$ cat src/rtl/spmv_row_feeder.sv
// CSR row feeder: turns row pointers plus VAL/X streams into per-row TIMES and lockstep A/B pairs.
// TIMES is registered one cycle after its RPTR word; pairs stream at 1/cycle; every stream waits on its own ready.
module spmv_row_feeder #(
  parameter int CNT_W = 32
) (
  input  logic             clk,
  input  logic             rst,
  input  logic             start,
  input  logic [CNT_W-1:0] cfg_rows,
  output logic             busy,
  output logic             done,
  output logic             err,
  input  logic [CNT_W-1:0] S_AXIS_RPTR_tdata,
  input  logic             S_AXIS_RPTR_tvalid,
  output logic             S_AXIS_RPTR_tready,
  input  logic [63:0]      S_AXIS_VAL_tdata,
  input  logic             S_AXIS_VAL_tvalid,
  output logic             S_AXIS_VAL_tready,
  input  logic [63:0]      S_AXIS_X_tdata,
  input  logic             S_AXIS_X_tvalid,
  output logic             S_AXIS_X_tready,
  output logic [CNT_W-1:0] M_AXIS_TIMES_tdata,
  output logic             M_AXIS_TIMES_tvalid,
  input  logic             M_AXIS_TIMES_tready,
  output logic [63:0]      M_AXIS_A_tdata,
  output logic             M_AXIS_A_tvalid,
  input  logic             M_AXIS_A_tready,
  output logic [63:0]      M_AXIS_B_tdata,
  output logic             M_AXIS_B_tvalid,
  input  logic             M_AXIS_B_tready
);

  localparam logic [2:0] S_IDLE  = 3'd0;
  localparam logic [2:0] S_BASE  = 3'd1;
  localparam logic [2:0] S_PTR   = 3'd2;
  localparam logic [2:0] S_TIMES = 3'd3;
  localparam logic [2:0] S_PAIRS = 3'd4;
  localparam logic [2:0] S_PAD   = 3'd5;
  localparam logic [2:0] S_DONE  = 3'd6;

  logic [2:0]       state;
  logic [CNT_W-1:0] rows;
  logic [CNT_W-1:0] row;
  logic [CNT_W-1:0] prev;
  logic [CNT_W-1:0] remaining;
  logic             times_vld;
  logic [CNT_W-1:0] times_dat;
  logic             a_vld;
  logic             b_vld;
  logic [63:0]      a_dat;
  logic [63:0]      b_dat;

  logic             rptr_fire;
  logic             times_fire;
  logic             a_fire;
  logic             b_fire;
  logic             slice_free;
  logic             pair_load;
  logic             ptr_desc;
  logic [CNT_W-1:0] ptr_nnz;
  logic             row_last;

  assign rptr_fire  = S_AXIS_RPTR_tvalid && S_AXIS_RPTR_tready;
  assign times_fire = times_vld && M_AXIS_TIMES_tready;
  assign a_fire     = a_vld && M_AXIS_A_tready;
  assign b_fire     = b_vld && M_AXIS_B_tready;
  // Slice counts as empty when each side is either idle or draining this cycle.
  assign slice_free = (!a_vld || a_fire) && (!b_vld || b_fire);
  assign pair_load  = (state == S_PAIRS) && slice_free && (remaining != '0) &&
                      S_AXIS_VAL_tvalid && S_AXIS_X_tvalid;
  assign ptr_desc   = S_AXIS_RPTR_tdata < prev;
  assign ptr_nnz    = ptr_desc ? '0 : (S_AXIS_RPTR_tdata - prev);
  assign row_last   = (row + CNT_W'(1)) == rows;

  assign S_AXIS_RPTR_tready  = (state == S_BASE) || (state == S_PTR);
  assign S_AXIS_VAL_tready   = pair_load;
  assign S_AXIS_X_tready     = pair_load;
  assign M_AXIS_TIMES_tdata  = times_dat;
  assign M_AXIS_TIMES_tvalid = times_vld;
  assign M_AXIS_A_tdata      = a_dat;
  assign M_AXIS_A_tvalid     = a_vld;
  assign M_AXIS_B_tdata      = b_dat;
  assign M_AXIS_B_tvalid     = b_vld;
  assign busy                = state != S_IDLE;
  assign done                = state == S_DONE;

  always_ff @(posedge clk or posedge rst) begin
    if (rst) begin
      state     <= S_IDLE;
      rows      <= '0;
      row       <= '0;
      prev      <= '0;
      remaining <= '0;
      err       <= 1'b0;
      times_vld <= 1'b0;
      times_dat <= '0;
      a_vld     <= 1'b0;
      b_vld     <= 1'b0;
      a_dat     <= '0;
      b_dat     <= '0;
    end else begin
      if (a_fire) a_vld <= 1'b0;
      if (b_fire) b_vld <= 1'b0;
      case (state)
        S_IDLE: begin
          if (start) begin
            rows  <= cfg_rows;
            row   <= '0;
            err   <= 1'b0;
            state <= S_BASE;
          end
        end
        S_BASE: begin
          if (rptr_fire) begin
            prev  <= S_AXIS_RPTR_tdata;
            state <= (rows == '0) ? S_DONE : S_PTR;
          end
        end
        S_PTR: begin
          if (rptr_fire) begin
            prev      <= S_AXIS_RPTR_tdata;
            remaining <= ptr_nnz;
            times_dat <= (ptr_nnz == '0) ? CNT_W'(1) : ptr_nnz;
            times_vld <= 1'b1;
            if (ptr_desc) err <= 1'b1;
            state <= S_TIMES;
          end
        end
        S_TIMES: begin
          if (times_fire) begin
            times_vld <= 1'b0;
            if (remaining == '0) begin
              // Empty row: the single 0.0*0.0 pair is loaded as PAD is entered.
              a_vld <= 1'b1;
              b_vld <= 1'b1;
              a_dat <= '0;
              b_dat <= '0;
              state <= S_PAD;
            end else begin
              state <= S_PAIRS;
            end
          end
        end
        S_PAIRS: begin
          if (pair_load) begin
            a_vld     <= 1'b1;
            b_vld     <= 1'b1;
            a_dat     <= S_AXIS_VAL_tdata;
            b_dat     <= S_AXIS_X_tdata;
            remaining <= remaining - CNT_W'(1);
          end else if ((remaining == '0) && slice_free) begin
            row   <= row + CNT_W'(1);
            state <= row_last ? S_DONE : S_PTR;
          end
        end
        S_PAD: begin
          if (slice_free) begin
            row   <= row + CNT_W'(1);
            state <= row_last ? S_DONE : S_PTR;
          end
        end
        S_DONE: state <= S_IDLE;
        default: state <= S_IDLE;
      endcase
    end
  end

endmodule
$ cat config.mk
export PLATFORM = asap7
export DESIGN_NAME = spmv_row_feeder
export DESIGN_NICKNAME = d
export VERILOG_FILES = /design/src/rtl/spmv_row_feeder.sv
export SDC_FILE = /design/constraint.sdc
export NUM_CORES = 1
export LEC_CHECK = 0
export BUFFER_PORTS_ARGS = -buffer_cell BUFx3_ASAP7_75t_R
export CAP_MARGIN = 30
export CORE_ASPECT_RATIO = 1.2
export CORE_MARGIN = 1.2
export CORE_UTILIZATION = 60
export CORNER = TC
export CTS_BUF_LIST = BUFx16f_ASAP7_75t_R
export CTS_CLUSTER_DIAMETER = 15
export DETAILED_ROUTE_END_ITERATION = 16
export GPL_TIMING_DRIVEN = 1
export PLACE_DENSITY = 0.86
export RECOVER_POWER = 25
export SYNTH_ARGS = -nofsm -noshare
export SYNTH_HDL_FRONTEND = slang
export SYNTH_SLANG_ARGS = --single-unit
$ cat constraint.sdc
# times in ps, capacitances in fF
create_clock -name clk -period 2380 [get_ports clk]
set_input_delay 476 -clock clk [delete_from_list [all_inputs] [get_ports clk]]
set_output_delay 476 -clock clk [all_outputs]
set_load 3 [all_outputs]
==> run metrics <==
status=complete, but fails checks; failing checks=capacitance limit, slew limit; Setup WS post-layout=1260 ps; die extent in x=21.25 um; Async S/R FF share, synth=100.0%; worst-case hold path end point=M_AXIS_TIMES_tdata[6]; Layout Cells excl Fill=2,581; post-synthesis instance total=1,817; RePlAce Congestion=0.5931; hold-fix buffers at CTS=0; share of cells above drive strength 1=33.83%; fin crit period=1120 ps; DRT Pass-1 Iters=5; Final Cell Area=305.9 um^2; Cell variety after synth=44; Startpoint Class=input pin; Die Y=25.02 um; Routed Antenna Nets=0; CP required=2466 ps; cts bufs inserted=17; LEAKAGE=243.2 nW; via count=19,820; Seq. cell area=111.8 um^2; Ant. Diodes=0; mean post-synth cell area=0.1408 um^2; r2r startpoint=remaining[1]; crit path kind=in -> async; Placed Cells=2,552; Clock Skew=9.043 ps; Synthesis Warnings=1; sequential-to-total area share from yosys stat=43.71%; Detailed Route WL=6.275 mm; die area=531.6 um^2; Slew @ Worst Pin=913.8 ps; Remaining DRCs=0; Area Growth Syn to Fin=19.59%; Rows=83; post-DR wirelength/cell=2.431 um; core box area=421.1 um^2; R2R depth=10; max frequency=893.2 MHz; Final Cycle Share=47.04%; Fillers=2,093; GRT overflow=0; clock sinks=295; power per cell area=2386 nW/um^2; dpl hpwl=4.742 mm; CTS tree=built; final slew viol count=229; clk buf depth=3; Initial DRC Count=556; Starting Density=60.75%; hold depth=1; latest clock arrival within the worst-skew pair=72 ps; Clk pin slew, worst setup/hold paths=19 ps; GRT Total Usage=13.68%; Top FF cell, synth=DFFASRHQNx1; RSZ-0062 raised after global routing=false; vias in the first global route=17,670; startpoint of the worst hold path=M_AXIS_TIMES_tdata[6]; pin count of the biggest net entering global routing=150; Slew headroom=-185.6%; hold crit path type=reg -> reg; # nets final=2,608; H-tree levels=1; # IOs=370; flops & latches, synth=295; Crit Path Max Fanout=103; worst path arrival time=1206 ps; CTS-repair resized insts=0; first-pass GRT wire length=9.519 mm; Setup TNS=0 ps; Max VDD drop=1.032 mV; Port Buffers=369; max_cap viols=1; count of final hold-check violations=0; multi-input combinational cell area=127.0 um^2; Netlist Area Pre-Place=255.8 um^2; FF-to-FF End=M_AXIS_A_tdata[56]; via/cell ratio=7.678; post-CTS setup buffer count=0; dpl ws=1289 ps; Crit. End Element=asynchronous set/reset pin; placed cell areas=299.5 um^2; Root Buffer=BUFx16f; Setup-failing EPs final=0; power consumption=0.7300 mW; R2R Setup Slk=1660 ps
==> area by class of cell <==
type | count | share of cell area (%)
inverters | 205 | 2.931
clock buffers | 17 | 1.782
well taps | 166 | 1.582
clock inverters | 11 | 0.2430
repair buffers | 383 | 11.17
tie cells | 295 | 4.217
flip-flops and latches | 295 | 36.55
multi-input cells | 1209 | 41.52
==> logic make-up after synthesis <==
logic type,Yosys count,synth area share (%)
fa+ha+maj,11,0.5927
compound gates,577,24.02
xor+xnor,109,6.839
simple gates,512,18.20
other cells,1,0.01710
buf+inv,312,6.617
flops,295,43.71
==> metal layers <==
metal | part of all wire (%) | wire [um] | track usage [%] | vias up
M7 | 0 | 0 | 0 | -
M6 | 0 | 0 | 0 | 0
M5 | 5.8 | 363 | 4.104 | 0
M4 | 14 | 889 | 4.431 | 276
M3 | 50 | 3131 | 28.66 | 1696
M2 | 30 | 1891 | 29.82 | 10720
M1 | - | - | - | 7125
==> worst max-delay path, cell delays in order <==
cell and delay [ps]:
BUFx2 15, INVx1 339, BUFx2 184, BUFx24 74
==> registers in the layout, summed over array words and instances (netlist names), 3 cells and up <==
signal	flops
M_AXIS_A_tdata	64
remaining	32
prev	32
M_AXIS_B_tdata	64
state	3
rows	32
M_AXIS_TIMES_tdata	32
row	32
==> how the worst max path moves through the flow <==
stage,from,endpoint,slack (ps),cells past startpoint
CTS,M_AXIS_B_tready,S_AXIS_X_tready,1289,4
finish,rst,M_AXIS_B_tdata[58],1260,4
detailed placement,M_AXIS_B_tready,S_AXIS_X_tready,1289,4
global route,rst,M_AXIS_A_tdata[6],1262,4
global placement,M_AXIS_B_tready,S_AXIS_X_tready,1291,4
floorplan,rst,M_AXIS_A_tdata[0],1087,1
==> placed cells by master, fill, tap and decap left out, types with 33 or more instances in the layout <==
master,n
BUFx3,374
OA21x2,127
XOR2x2,45
AND3x1,174
OAI21x1,35
INVx1,207
AND2x2,71
TIEHIx1,295
DFFASRHQNx1,295
XNOR2x2,63
NOR2x1,47
NAND2x1,87
AO21x1,261
OR2x2,33
==> through the flow <==
step	hold slack [ps]	util, %
CTS	57.01	72.59
global route	59.08	72.65
floorplan	54.08	-
finish	56.98	72.65
detailed placement	57.47	71.12
global placement	56.43	71.02
==> cell usage after synthesis (2+ instances only) <==
library cell    n  area [um^2]
OAI21x1        35        4.082
OAI22x1        14        2.041
NAND3x1         4       0.6415
AO221x1         8        1.166
AO222x2         2       0.3499
OR2x2          33        2.887
AOI21x1        32        3.732
MAJx2          10        1.312
AO31x2          2       0.4666
OR5x1           7       0.8165
NOR2x1         47        4.112
NAND2x1        87        7.611
AOI211x1        9        1.575
AO32x1          9        1.050
AO22x1         12        1.575
BUFx2         104        7.582
OA21x2        127        12.96
AND3x1        174        15.22
OR3x1          29        2.537
DFFASRHQNx1   295        111.8
OA31x2          3       0.6561
XOR2x2         45        7.217
OA211x2        32        3.732
XNOR2x2        63        10.10
AND2x2         71        6.211
AND4x1         32        3.266
AND5x1         18        2.100
OR4x1           6       0.6124
OA222x2         2       0.3499
INVx1         205        8.967
AOI22x1         9        1.312
BUFx6f          2       0.2916
AO21x1        262        22.92
AOI221x1        4       0.8165
OA22x2          8        1.166
NOR3x1          2       0.3208
AO211x2         6        1.400
==> power breakdown <==
part           internal, mW  switching, mW  leakage (nW)
Sequential            0.182         0.0472          46.0
Combinational         0.199          0.199           188
Clock                0.0510         0.0515          9.44
Total                 0.432          0.298           243
Power figures use the tool's default switching activity.
